File: config.mk
export PLATFORM = asap7
export DESIGN_NAME = coin_credit_fsm
export DESIGN_NICKNAME = d
export VERILOG_FILES = /design/src/rtl/coin_credit_fsm.sv
export SDC_FILE = /design/constraint.sdc
export NUM_CORES = 1
export LEC_CHECK = 0
export BUFFER_PORTS_ARGS = -buffer_cell BUFx2_ASAP7_75t_R
export CORE_MARGIN = 1
export CORE_UTILIZATION = 61
export CORNER = BC
export CTS_BUF_LIST = BUFx8_ASAP7_75t_R
export DETAILED_ROUTE_END_ITERATION = 8
export PLACE_DENSITY = 0.88
export SLEW_MARGIN = 20
export SYNTH_ARGS = -nofsm -noshare
export SYNTH_HDL_FRONTEND = slang
export SYNTH_SLANG_ARGS = --single-unit
export TNS_END_PERCENT = 30
File: constraint.sdc
# times in ps, capacitances in fF
create_clock -name i_clk -period 420 [get_ports i_clk]
set_clock_uncertainty 15 [all_clocks]
set_input_delay 21 -clock i_clk [delete_from_list [all_inputs] [get_ports i_clk]]
set_output_delay 21 -clock i_clk [all_outputs]
set_load 2 [all_outputs]
File: src/rtl/coin_credit_fsm.sv
// -----------------------------------------------------------------------------
// coin_credit_fsm
//   Vending-path controller sitting after the coin-value decoder. Accumulates
//   credit from accepted coins, issues a one-cycle dispense pulse (with change)
//   once credit reaches PRICE, and handles cancel/refund of collected credit.
//
// Ports:
//   i_clk           system clock, all state updates on the rising edge
//   i_rst_n         synchronous active-low reset
//   i_coin_val      coin value from the decoder (0..63 legal)
//   i_coin_valid    coin present this cycle
//   o_coin_ready    coin accepted when i_coin_valid && o_coin_ready
//   i_cancel        level request to refund current credit
//   o_credit        current accumulated credit (registered)
//   o_dispense      one-cycle vend pulse
//   o_change        change/refund amount, valid with o_change_valid, else 0
//   o_change_valid  one-cycle pulse: return o_change
//   o_busy          high while dispensing or refunding
// -----------------------------------------------------------------------------
module coin_credit_fsm #(
    parameter int PRICE = 20,
    parameter int WIDTH = 6
) (
    input  logic             i_clk,
    input  logic             i_rst_n,
    input  logic [WIDTH-1:0] i_coin_val,
    input  logic             i_coin_valid,
    output logic             o_coin_ready,
    input  logic             i_cancel,
    output logic [WIDTH-1:0] o_credit,
    output logic             o_dispense,
    output logic [WIDTH-1:0] o_change,
    output logic             o_change_valid,
    output logic             o_busy
);

    typedef enum logic [1:0] {
        S_IDLE     = 2'd0,
        S_COLLECT  = 2'd1,
        S_DISPENSE = 2'd2,
        S_REFUND   = 2'd3
    } state_t;

    localparam logic [WIDTH:0] PRICE_W = (WIDTH+1)'(PRICE);

    state_t           r_state;
    logic [WIDTH-1:0] r_credit;
    logic [WIDTH-1:0] r_change;
    logic             r_dispense;
    logic             r_change_valid;
    logic             r_busy;

    logic             w_ready;
    logic [WIDTH:0]   w_sum;
    logic [WIDTH:0]   w_over;

    // Readiness is decoded from state only; held low while reset is asserted.
    assign w_ready      = (r_state == S_IDLE) || (r_state == S_COLLECT);
    assign o_coin_ready = w_ready & i_rst_n;

    // Sum is one bit wider than credit so the PRICE compare never wraps.
    assign w_sum  = {1'b0, r_credit} + {1'b0, i_coin_val};
    assign w_over = w_sum - PRICE_W;

    assign o_credit       = r_credit;
    assign o_dispense     = r_dispense;
    assign o_change       = r_change;
    assign o_change_valid = r_change_valid;
    assign o_busy         = r_busy;

    // Credit FSM with registered vend/change/busy outputs.
    always_ff @(posedge i_clk) begin
        if (!i_rst_n) begin
            r_state        <= S_IDLE;
            r_credit       <= {WIDTH{1'b0}};
            r_change       <= {WIDTH{1'b0}};
            r_dispense     <= 1'b0;
            r_change_valid <= 1'b0;
            r_busy         <= 1'b0;
        end else begin
            case (r_state)
                S_IDLE, S_COLLECT: begin
                    if (i_coin_valid) begin
                        if (w_sum >= PRICE_W) begin
                            // Enough credit: vend; a simultaneous cancel is ignored.
                            r_state        <= S_DISPENSE;
                            r_credit       <= w_sum[WIDTH-1:0];
                            r_change       <= w_over[WIDTH-1:0];
                            r_dispense     <= 1'b1;
                            r_change_valid <= (w_sum > PRICE_W);
                            r_busy         <= 1'b1;
                        end else if (w_sum != {(WIDTH+1){1'b0}}) begin
                            r_credit   <= w_sum[WIDTH-1:0];
                            r_dispense <= 1'b0;
                            if (i_cancel) begin
                                // Coin is counted first, then the whole sum is refunded.
                                r_state        <= S_REFUND;
                                r_change       <= w_sum[WIDTH-1:0];
                                r_change_valid <= 1'b1;
                                r_busy         <= 1'b1;
                            end else begin
                                r_state        <= S_COLLECT;
                                r_change       <= {WIDTH{1'b0}};
                                r_change_valid <= 1'b0;
                                r_busy         <= 1'b0;
                            end
                        end else begin
                            // Zero-value coin with no credit: nothing to do.
                            r_state        <= S_IDLE;
                            r_change       <= {WIDTH{1'b0}};
                            r_dispense     <= 1'b0;
                            r_change_valid <= 1'b0;
                            r_busy         <= 1'b0;
                        end
                    end else if (i_cancel && (r_state == S_COLLECT)) begin
                        r_state        <= S_REFUND;
                        r_change       <= r_credit;
                        r_dispense     <= 1'b0;
                        r_change_valid <= 1'b1;
                        r_busy         <= 1'b1;
                    end else begin
                        r_change       <= {WIDTH{1'b0}};
                        r_dispense     <= 1'b0;
                        r_change_valid <= 1'b0;
                        r_busy         <= 1'b0;
                    end
                end
                S_DISPENSE, S_REFUND: begin
                    // Single-cycle pulse states; coins offered here are dropped.
                    r_state        <= S_IDLE;
                    r_credit       <= {WIDTH{1'b0}};
                    r_change       <= {WIDTH{1'b0}};
                    r_dispense     <= 1'b0;
                    r_change_valid <= 1'b0;
                    r_busy         <= 1'b0;
                end
                default: begin
                    r_state        <= S_IDLE;
                    r_credit       <= {WIDTH{1'b0}};
                    r_change       <= {WIDTH{1'b0}};
                    r_dispense     <= 1'b0;
                    r_change_valid <= 1'b0;
                    r_busy         <= 1'b0;
                end
            endcase
        end
    end

endmodule
# Word-level counts from Yosys, hierarchy flattened
# Index checks and enable logic that the tools add are counted.
totals:
  out_inout_bits: 16
  n_memories: 0
  latchBits: 0
  wordCells: 52
  ramBits: 0
  romBits: 0
  reg_bits: 17
op_classes:
  eq_ne: 6
  magnitude_cmp: 2
  n_bitwise: 1
  n_div: 0
  mul: 0
  addsub: 2
  shift: 0
  n_reduce_logical: 7
  n_mux: 28
op_table:
  columns: ["op", "count"]
  rows:
  - ["2-to-1 mux 6 bit", 8]
  - ["case mux 6 bit (2 select lines)", 2]
  - ["2-to-1 mux 2 bit", 5]
  - ["2-to-1 mux 1 bit", 9]
  - ["adder 6 x 6 -> 7 bit", 1]
  - [">= comparator 7 x 5 -> 1 bit (second input constant)", 1]
  - ["> comparator 7 x 5 -> 1 bit (second input constant)", 1]
  - ["nonzero test 7 bit", 1]
  - ["!= test 3 bit (second input constant)", 2]
  - ["case mux 1 bit (2 select lines)", 3]
  - ["subtractor 6 x 5 -> 6 bit (second input constant)", 1]
  - ["equality test 2 bit (second input constant)", 2]
  - ["case mux 2 bit (2 select lines)", 1]
  - ["OR reduction 2 bit", 2]
  - ["equality test 2 x 1 -> 1 bit (second input constant)", 1]
  - ["logical NOT 2 bit", 1]
  - ["!= test 2 bit (second input constant)", 1]
  - ["AND reduction 2 bit", 1]
  - ["bitwise AND 1 bit", 1]
  - ["logical AND 1 bit", 1]
  - ["logical OR 1 bit", 1]

# Logic depth before layout (Yosys ltp)
# Gate-level depths: netlist of run 1.
logic_depth:
  depth_word: 6
  ltp_mapped: 11
  depth_no_buf: 11

# Worst setup path after synthesis of run 1
# OpenSTA, ideal clock, no wires.
synth_timing:
  kind: "register to register"
  startpoint: "register r_credit[0], in the netlist o_credit[0]"
  endpoint: "register r_credit[1], in the netlist o_credit[1]"
  setup_ps: 15.2
  stages_incl_launch_ff: 12
  t_arrival_ps: 270.2
  n_path_buf: 0
  period_less_slack_ps: 300.4
  setup_slack_ps: 119.6
  path_cell_list: "DFFHQNx1 > INVx3 > AND2x2 > FAx1 > INVx1 > MAJx2 > OR4x1 > OAI22x1 > OAI21x1 > OR4x2 > NAND2x1 > OA211x2"
synth_between:
  elab_chain_cells: 5
synth_rtl:
  columns: ["item", "line_no", "rtl"]
  rows:
  - ["from (decl)", "47", "logic [WIDTH-1:0] r_credit;"]
  - ["from (signal assigned)", "75", "r_credit <= {WIDTH{1'b0}};"]
  - ["from (signal assigned)", "87", "r_credit <= w_sum[WIDTH-1:0];"]
  - ["from (signal assigned)", "93", "r_credit <= w_sum[WIDTH-1:0];"]
  - ["adder 6 x 6 -> 7 bit (*)", "62", "assign w_sum = {1'b0, r_credit} + {1'b0, i_coin_val};"]
  - [">= comparator 7 x 5 -> 1 bit / 2-to-1 mux 6 bit (equally long branches)", "84, 92", null]
  - ["2-to-1 mux 6 bit", "84", "if (w_sum >= PRICE_W) begin"]
  - ["2-to-1 mux 6 bit", "83", "if (i_coin_valid) begin"]
  - ["case mux 6 bit (2 select lines)", "81", "case (r_state)"]
# Mark *: on every way between the ends. The rest lies on a longest branch, timed or not. The select of a mux whose other input is x is not followed.
# A chain may end at the register's enable or synchronous reset.

# Worst setup path after layout of run 1
layout_timing:
  startpoint: "register r_credit[0], in the netlist o_credit[0]"
  endpoint: "register r_credit[4], in the netlist o_credit[4]"
# Same word-level chain as after synthesis.

==> results of run 1 <==
## metal layers
| metal | vias up | track usage | wire (um) |
|---|---|---|---|
| M6 | 0 | 0 | 0 |
| M4 | 21 | 0.0225 | 29 |
| M7 | - | 0 | 0 |
| M5 | 0 | 0.0299 | 11 |
| M1 | 508 | - | - |
| M3 | 81 | 0.174 | 163 |
| M2 | 693 | 0.159 | 111 |
## cell usage after synthesis (2+ instances only)
master	n	area, um2
AO21x1	9	0.787
AO22x1	3	0.394
NOR2x1	4	0.350
OR2x2	3	0.262
OR3x1	5	0.437
NAND2x1	4	0.350
OR4x1	2	0.204
AND2x2	14	1.22
OAI21x1	2	0.233
OA211x2	3	0.350
XOR2x2	2	0.321
DFFHQNx1	17	4.96
XNOR2x2	6	0.962
INVx3	2	0.146
AND3x1	7	0.612
OA21x2	7	0.714
INVx2	2	0.117
INVx1	20	0.875
AO32x1	5	0.583
BUFx2	2	0.146
## cell type report
class	count	area [um2]	area share
clock buffers	3	0.525	0.0271
clock inverters	1	0.0583	0.00302
inverters	24	1.14	0.0588
multi-input cells	88	9.64	0.498
flip-flops and latches	17	4.96	0.256
well taps	36	1.05	0.0543
repair buffers	27	1.97	0.102
## worst max path at each step
| stage | endpoint | depth (start not counted) | slack (ps) |
|---|---|---|---|
| after floorplan | o_credit[1] | 11 | 120 |
| after detailed placement | o_credit[4] | 11 | 108 |
| after global routing | o_credit[4] | 11 | 102 |
| final | o_credit[4] | 11 | 110 |
| after CTS | o_credit[4] | 11 | 111 |
| after global placement | o_credit[4] | 11 | 115 |
## flip-flops by register name (all words and copies together) (netlist names)
signal and cells:
o_dispense 1, o_credit 6, r_state 2, o_change 6
o_busy 1, o_change_valid 1
## where the power goes
part | leakage, nW | internal (mW) | total, mW | switching [mW]
logic | 9.14 | 0.0383 | 0.0785 | 0.0402
registers | 2.77 | 0.0704 | 0.0736 | 0.00325
clock network | 0.489 | 0.0331 | 0.0549 | 0.0218
total | 12.4 | 0.142 | 0.207 | 0.0652
## logic make-up after synthesis
kind of cell               after synthesis  synth area share
AOI/OAI and AO/OA                       36             0.264
xor gates and xnor gates                 8            0.0808
adders and majority gates                2            0.0211
buffers and inverters                   26            0.0808
DFF                                     17             0.312
and+or+nand+nor                         42             0.242
## what timing repair did
item / 4_1_cts / 5_1_grt
resized for setup: 0 / 0
hold buffers: 2 / 0
endpoints found under the hold margin: 3 / 0
## worst min-delay path: stages
cell and delay, ps:
BUFx2 10, BUFx2 16, AO32x1 18
==> summary.txt, run 1 <==
Floorplan
  • Starting Density: 0.651
  • Core ar.: 24.4 um2
  • Die Width: 7.10 um
  • Die Span Y: 7.10 um
  • FP Rows: 18
  • I/O Pins: 26
  • Die ar.: 50.4 um2

Pwr
  • Final Power: 0.207 mW
  • Leak pwr: 12.4 nW
  • Pwr per Cell Area: 10700 mW/mm2
  • Peak supply drop: 4.82 mV

Synthesis
  • Asr flop ratio synth: 0
  • Post-Syn Instances: 131
  • Avg Cell Area, Syn: 0.121 um2
  • Warning count from the yosys run: 1
  • Number of distinct library cells after synthesis: 32
  • Post-synth net total: 142
  • Seq cells post-synth: 17
  • Ys flop type: DFFHQNx1
  • Mapped Area: 15.9 um2
  • Sequential area share after synthesis: 0.312

Clock tree
  • Clk buf depth: 2
  • Clock buffer count from CTS: 3
  • CTS H-tree depth: 1
  • Worst-skew pair later-pin latency: 34 ps
  • Clk slew on worst S/H paths: 11 ps
  • CTS tree: done
  • CTS Root Cell: BUFx8
  • Postcts setup bufs: 0
  • CTS Sinks: 17

Timing
  • Min Tclk post-route: 310 ps
  • Setup TNS: 0 ps
  • RSZ-0062 raised after global routing: no
  • FMAX: 3.22 GHz
  • Setup WS post-layout: 110 ps
  • Final hold vios: 0
  • Final period util: 0.738
  • Count of pins over their slew limit: 0
  • Slew Limit Headroom: 0.816
  • Final setup vio count: 0
  • Hold_ws: 6.23 ps
  • Worst-Margin Slew: 59.0 ps

Finish
  • Post-Layout Cell Count: 196
  • Commonest non-fill, non-tap cells in the layout: BUFx2 (27), INVx1 (20), DFFHQNx1 (17), AND2x2 (14), AO21x1 (9)
  • # nets final: 172
  • Final-layout fill cell count: 123
  • Layout Utilization: 0.792
  • Share of cells above drive strength 1: 0.469
  • Most common cell after layout, fill and taps aside: BUFx2
  • Diode count: 0
  • Post-Layout Inst Area: 19.3 um2
  • Area grow syn2layout: 21.8%

Job
  • Number of max-cap violations: 0

Place
  • DP Worst Slack: 108 ps
  • Post-DP Area: 18.6 um2
  • Placed Instances: 190
  • RePlAce Congestion: 0.507
  • # port buffers: 25
  • Final HPWL DP: 241 um

Setup path
  • Setup crit start: o_credit[0]
  • Critical-path top delay cell: DFFHQNx1
  • Cell family with most CP delay: simple AND/OR/NAND/NOR gates
  • Register-to-Register Setup Slack: 110 ps
  • Worst Path Buf+Inv: 2
  • Critical path cell sequence: INVx3 -> AND2x2 -> FAx1 -> INVx1 -> MAJx2 -> OR4x1 -> OAI22x1 -> OAI21x1 -> OR4x2 -> NAND2x1 -> OA211x2
  • Critical path data arrival time: 321 ps
  • Crit path largest cell delay: 46 ps
  • CP Launch Type: flip-flop
  • R2R depth: 11
  • Origin of the critical flop-to-flop path: o_credit[0]
  • Worst R2R End: o_credit[4]
  • Worst Path Max Fanout: 8
  • WP data required: 431 ps
  • Kind of critical path: reg -> reg
  • Crit end category: flip-flop

Detailed routing
  • Final wirelength: 316 um
  • Iter 0 DRT Violations: 47
  • Routed len/inst: 1.61 um
  • Drt pass-1 iters: 2
  • Vias: 1303
  • Final antenna-violating net count: 0
  • Drc violations: 0
  • Drt via density: 6.65

Outcome
  • Status: completed

GRT
  • First-pass GRT wire length: 516 um
  • Gr usage total: 0.0796
  • Largest net degree at the start of global routing: 14
  • GRT overflow: 0
  • Vias in the first global route: 1252

Min path
  • HP Start: i_rst_n
  • Hold EP: o_credit[2]
  • Hold Path Class: in -> reg
  • Hold Path Stages: 3
No activity file was read; power rests on OpenSTA's default activity.
==> inputs of run 2 (changes only) <==
- CORE_UTILIZATION: 61 -> 56
- PLACE_DENSITY: 0.88 -> 0.82
- clock period: 420 -> 295 ps (I/O delays scaled with it)
==> summary.txt, run 2 (same netlist as run 1, synthesis figures left out) <==
Clock tree
  • CTS Root Cell: BUFx8
  • Worst-skew pair later-pin latency: 33 ps (about the same)
  • Clock buffer count from CTS: 3 (unchanged)
  • CTS tree: done
  • CTS H-tree depth: 1 (unchanged)
  • Clk buf depth: 2 (unchanged)
  • CTS Sinks: 17 (unchanged)
  • Clk slew on worst S/H paths: 11 ps (about the same)

Timing
  • Final period util: 0.974 (+0.236)
  • Final hold vios: 0 (unchanged)
  • Worst-Margin Slew: 58.6 ps (-0.344 ps)
  • Min Tclk post-route: 287 ps (-22.8 ps)
  • Slew Limit Headroom: 0.817 (+0.00108)
  • Final setup vio count: 0 (unchanged)
  • RSZ-0062 raised after global routing: yes
  • Count of pins over their slew limit: 0 (unchanged)
  • FMAX: 3.48 GHz (+7.9%)
  • Setup TNS: 0 ps (unchanged)

Detailed routing
  • Drt via density: 6.29 (-5.4%)
  • Iter 0 DRT Violations: 43 (-8.5%)
  • Final wirelength: 317 um (+0.32%)
  • Final antenna-violating net count: 0 (unchanged)
  • M3 Wirelength: 162 um (-0.61%)
  • Drt pass-1 iters: 3 (+1)
  • Vias: 1283 (-1.5%)
  • M4 WL: 28 um (-3.4%)
  • Drc violations: 0 (unchanged)
  • Routed len/inst: 1.55 um (-3.6%)
  • M2 Wirelength: 112 um (+0.90%)

Setup path
  • R2R depth: 12 (+1)
  • Critical path data arrival time: 302 ps (-19 ps)
  • Origin of the critical flop-to-flop path: o_credit[0]
  • Worst Path Max Fanout: 6 (-2)
  • Register-to-Register Setup Slack: 8 ps (-102 ps)
  • Worst R2R End: o_busy
  • Cell family with most CP delay: simple AND/OR/NAND/NOR gates
  • WP data required: 310 ps (-122 ps)
  • Setup crit start: o_credit[0]
  • CP Launch Type: flip-flop
  • CP Capture Point: o_busy
  • Kind of critical path: reg -> reg
  • Worst Path Buf+Inv: 3 (+1)
  • Crit path largest cell delay: 46 ps (about the same)
  • Critical-path top delay cell: DFFHQNx1
  • Crit end category: flip-flop
  • Critical path cell sequence: INVx3 -> AND2x4 -> FAx1 -> INVx1 -> MAJx2 -> OR4x1 -> OAI22x1 -> OAI21x1 -> OR4x2 -> BUFx3 -> AO21x1 -> OA21x2
  • Worst path depth: 12 (+1)

GRT
  • Gr usage total: 0.0758 (-0.00385)
  • Largest net degree at the start of global routing: 14 (unchanged)
  • First-pass GRT wire length: 512 um (-0.78%)
  • GRT overflow: 0 (unchanged)
  • Vias in the first global route: 1230 (-1.8%)

Floorplan
  • Starting Density: 0.585 (-0.0657)
  • Die ar.: 53.6 um2 (+6.4%)
  • Core ar.: 27.1 um2 (+11%)
  • FP Rows: 19 (+1)
  • I/O Pins: 26 (unchanged)
  • Die Span Y: 7.32 um (+3.1%)
  • Die Width: 7.32 um (+3.1%)

Pwr
  • Sw Ratio: 0.309 (-0.00539)
  • Reg power frac: 0.355 (about the same)
  • Peak supply drop: 7.36 mV (+52%)
  • Gate power share: 0.388 (+0.009)
  • Sw power: 0.0917 mW (+41%)
  • Final Power: 0.296 mW (+43%)
  • Int Pwr: 0.205 mW (+44%)
  • Clock network power share: 0.257 (-0.008)
  • Leak pwr: 13.1 nW (+5.8%)
  • Pwr per Cell Area: 14800 mW/mm2 (+38%)

Finish
  • Layout Utilization: 0.737 (-0.0553)
  • Final-layout fill cell count: 154 (+25%)
  • Area grow syn2layout: 26.0%
  • Diode count: 0 (unchanged)
  • Commonest non-fill, non-tap cells in the layout: BUFx2 (28), INVx1 (21), DFFHQNx1 (17), AND2x2 (13), AO21x1 (9)
  • Share of cells above drive strength 1: 0.488 (+0.0192)
  • # nets final: 178 (+3.5%)
  • Most common cell after layout, fill and taps aside: BUFx2

Min path
  • Hold Path Stages: 3 (unchanged)
  • Hold Path Class: in -> reg

Place
  • # port buffers: 25 (unchanged)
  • Final HPWL DP: 245 um (+1.6%)
  • RePlAce Congestion: 0.489 (-3.7%)

Job
  • Number of max-cap violations: 0 (unchanged)

Outcome
  • Status: completed
## run 2: cell count changes in the layout (fill, tap and decap cells not counted), sizes merged
cell,change
BUF,+6
## run 2: routing by layer
metal / share of wire / track usage
M2: 0.35 / 0.155
M3: 0.51 / 0.161
M4: 0.088 / 0.0258
M5: 0.041 / 0.0280
M6: 0 / 0
M7: 0 / 0
## run 2: final cells by class
| cell class | count | area [um2] | area share |
|---|---|---|---|
| inverters | 24 | 1.14 | 0.0569 |
| clock inverters | 1 | 0.0437 | 0.00219 |
| clock buffers | 3 | 0.525 | 0.0262 |
| multi-input cells | 88 | 9.75 | 0.488 |
| flip-flops and latches | 17 | 4.96 | 0.248 |
| well taps | 38 | 1.11 | 0.0554 |
| repair buffers | 33 | 2.48 | 0.124 |
## run 2: power by group through the flow
stage | sequential [mW] | combinational, mW | clock (mW)
after floorplan | 0.107 | 0.0897 | 0
after global placement | 0.107 | 0.111 | 0
after detailed placement | 0.108 | 0.112 | 0
after CTS | 0.105 | 0.114 | 0.0768
after global routing | 0.105 | 0.119 | 0.0794
final | 0.105 | 0.115 | 0.0762
## run 2: through the flow
stage | cells | setup slack [ps] | area (um2) | hold slack [ps]
after global routing | 204 | -0.823 | 20.0 | 1.78
after CTS | 202 | 7.37 | 19.8 | 0.750
after global placement | 194 | 9.10 | 19.0 | 23.3
final | 204 | 7.68 | 20.0 | 1.54
after floorplan | 131 | -2.86 | 16.0 | 4.96
after detailed placement | 194 | 6.89 | 19.0 | 23.6
## run 2: how the worst min path moves through the flow
stage	from	slack [ps]	endpoint
global placement	i_rst_n	23	o_credit[2]
finish	i_cancel	2	r_state[1]
floorplan	i_rst_n	5	o_credit[2]
detailed placement	i_rst_n	24	o_credit[2]
CTS	i_cancel	0.8	o_busy
global route	i_cancel	2	o_busy
## run 2: what timing repair did
item                                    4_1_cts  5_1_grt
hold endpoints to repair                      4        0
gates resized for setup                       0        1
hold buffers                                  4        0
setup buffers                                 0        2
endpoints found under the setup margin        0        3
## run 2: worst register-to-register path, delay by kind of cell (launching register included)
kind	cells	stage delay, ps
buf+inv	3	38
fa+ha+maj	2	42
simple gates	3	83
flops	1	46
compound gates	4	59
==> inputs of run 3 (changes only) <==
- ABC_CLOCK_PERIOD_IN_PS: unset -> 265
- clock period: 295 -> 265 ps (I/O delays scaled with it)
==> summary.txt, run 3 (same netlist as run 1, synthesis figures left out) <==
Finish
  • Register Area: 4.96 um2 (unchanged)
  • # nets final: 190 (+6.7%)
  • Layout Utilization: 0.776 (+0.0392)
  • Final-layout fill cell count: 125 (-19%)
  • Area grow syn2layout: 32.7%
  • Area of the multi-input gates: 9.75 um2 (unchanged)
  • Share of cells above drive strength 1: 0.528 (+0.0401)
  • Most common cell after layout, fill and taps aside: BUFx2
  • Diode count: 0 (unchanged)
  • Commonest non-fill, non-tap cells in the layout: BUFx2 (28), INVx1 (20), DFFHQNx1 (17), BUFx3 (17), AND2x2 (13)
  • Post-Layout Cell Count: 216 (+5.9%)

Floorplan
  • I/O Pins: 26 (unchanged)
  • Die Width: 7.32 um (unchanged)
  • Die Span Y: 7.32 um (unchanged)
  • Starting Density: 0.585 (unchanged)
  • Core ar.: 27.1 um2 (unchanged)
  • FP Rows: 19 (unchanged)
  • Die ar.: 53.6 um2 (unchanged)

Detailed routing
  • Drt pass-1 iters: 3 (unchanged)
  • Final wirelength: 334 um (+5.4%)
  • Drc violations: 0 (unchanged)
  • Vias: 1371 (+6.9%)
  • Drt via density: 6.35 (+0.92%)
  • Iter 0 DRT Violations: 45 (+4.7%)
  • Routed len/inst: 1.55 um (-0.49%)
  • Final antenna-violating net count: 0 (unchanged)

Setup path
  • Kind of critical path: reg -> reg
  • Setup crit start: o_credit[0]
  • Critical path data arrival time: 296 ps (-6 ps)
  • Crit path largest cell delay: 44 ps (-2 ps)
  • Origin of the critical flop-to-flop path: o_credit[0]
  • WP data required: 282 ps (-28 ps)
  • CP Launch Type: flip-flop
  • Critical-path top delay cell: DFFHQNx1
  • Crit end category: flip-flop
  • Worst Path Max Fanout: 7 (+1)
  • Critical path cell sequence: INVx3 -> AND2x4 -> FAx1 -> INVx1 -> MAJx2 -> OR4x1 -> OAI22x1 -> OAI21x1 -> OR4x2 -> AO21x1 -> OA211x2

GRT
  • Largest net degree at the start of global routing: 14 (unchanged)
  • Gr usage total: 0.0821 (+0.00628)
  • Grt M2 use: 0.157 (+0.00236)
  • Vias in the first global route: 1327 (+7.9%)
  • Grt M4 use: 0.0282 (+0.00242)
  • M3 usage: 0.187 (+0.0259)
  • First-pass GRT wire length: 556 um (+8.6%)
  • GRT overflow: 0 (unchanged)
  • GRT busiest layer: M3

Pwr
  • Leak pwr: 14.1 nW (+7.4%)
  • Peak supply drop: 9.07 mV (+23%)
  • Pwr per Cell Area: 16500 mW/mm2 (+12%)

Timing
  • Count of pins over their slew limit: 0 (unchanged)
  • Slew Limit Headroom: 0.818 (+0.00127)
  • Final setup vio count: 15 (+15)
  • FMAX: 3.58 GHz (+2.8%)
  • Setup WS post-layout: -14.4 ps (-22.1 ps)
  • RSZ-0062 raised after global routing: yes
  • Setup TNS: -114 ps (-114 ps)
  • Min Tclk post-route: 279 ps (-7.92 ps)
  • Worst-Margin Slew: 58.2 ps (-0.405 ps)
  • Final period util: 1.05 (+0.0804)
  • Hold_ws: 2.05 ps (+0.509 ps)
  • Final hold vios: 0 (unchanged)

Place
  • RePlAce Congestion: 0.493 (+0.86%)
  • Final HPWL DP: 251 um (+2.4%)
  • # port buffers: 25 (unchanged)
  • Placed Instances: 204 (+5.2%)

Clock tree
  • Worst-skew pair later-pin latency: 34 ps (about the same)
  • Clock buffer count from CTS: 3 (unchanged)
  • CTS Root Cell: BUFx8
  • Clk slew on worst S/H paths: 11 ps (about the same)
  • CTS tree: done
  • Post-CTS sizing: 0 (unchanged)
  • CTS H-tree depth: 1 (unchanged)
  • Clk buf depth: 2 (unchanged)
  • CTS Sinks: 17 (unchanged)

Outcome
  • Failing checks: setup timing
  • Status: finished with violations

Min path
  • Hold Path Class: in -> reg
  • HP Start: i_rst_n

Job
  • Number of max-cap violations: 0 (unchanged)
## run 3: cell type report
type	instances	area share
multi-input combinational	88	0.463
clock buffer	3	0.0249
sequential	17	0.235
tap	38	0.0526
inverter	24	0.0540
timing repair buffer	45	0.167
clock inverter	1	0.00277
## run 3: worst paths after layout
check / end / slack, ps / cells after the start
hold reg to reg: o_credit[5] / 46 / 2
setup / recovery: o_credit[1] / -14 / 11
setup reg to reg: o_credit[1] / -14 / 11
hold / removal: r_state[0] / 2 / 3
## run 3: metrics by stage
step / total power [mW] / setup WS (ps) / cell area (um2)
5_1_grt: 0.357 / -20.4 / 21.1
6_report: 0.348 / -14.4 / 21.1
3_5_place_dp: 0.258 / -22.7 / 19.8
2_1_floorplan: 0.219 / -32.9 / 16.0
4_1_cts: 0.347 / -13.5 / 21.0
3_3_place_gp: 0.256 / -18.9 / 19.8
## run 3: report_power, final
group | switching, mW | internal (mW)
Combinational | 0.0679 | 0.0766
Clock | 0.0347 | 0.0525
Sequential | 0.00521 | 0.112
Total | 0.108 | 0.241
## run 3: critical path, delay by kind of cell, from the launching register on
family                   cells  cell delay (ps)
adder cells (fa/ha/maj)      2               41
flip-flops                   1               44
buffers and inverters        2               18
AO/OA/AOI/OAI                4               75
AND/OR/NAND/NOR              3               84
## run 3: routing by layer
layer / wire (um) / part of all wire
M2: 114 / 0.34
M3: 174 / 0.52
M4: 33 / 0.099
M5: 12 / 0.036
M6: 0 / 0
M7: 0 / 0
## run 3: what timing repair did
item                                    CTS  global route
hold endpoints to repair                  5             0
hold buffers                              3             0
pin swaps                                13            12
endpoints found under the setup margin   14            15
cloned                                    0             0
setup buffers                             4             1
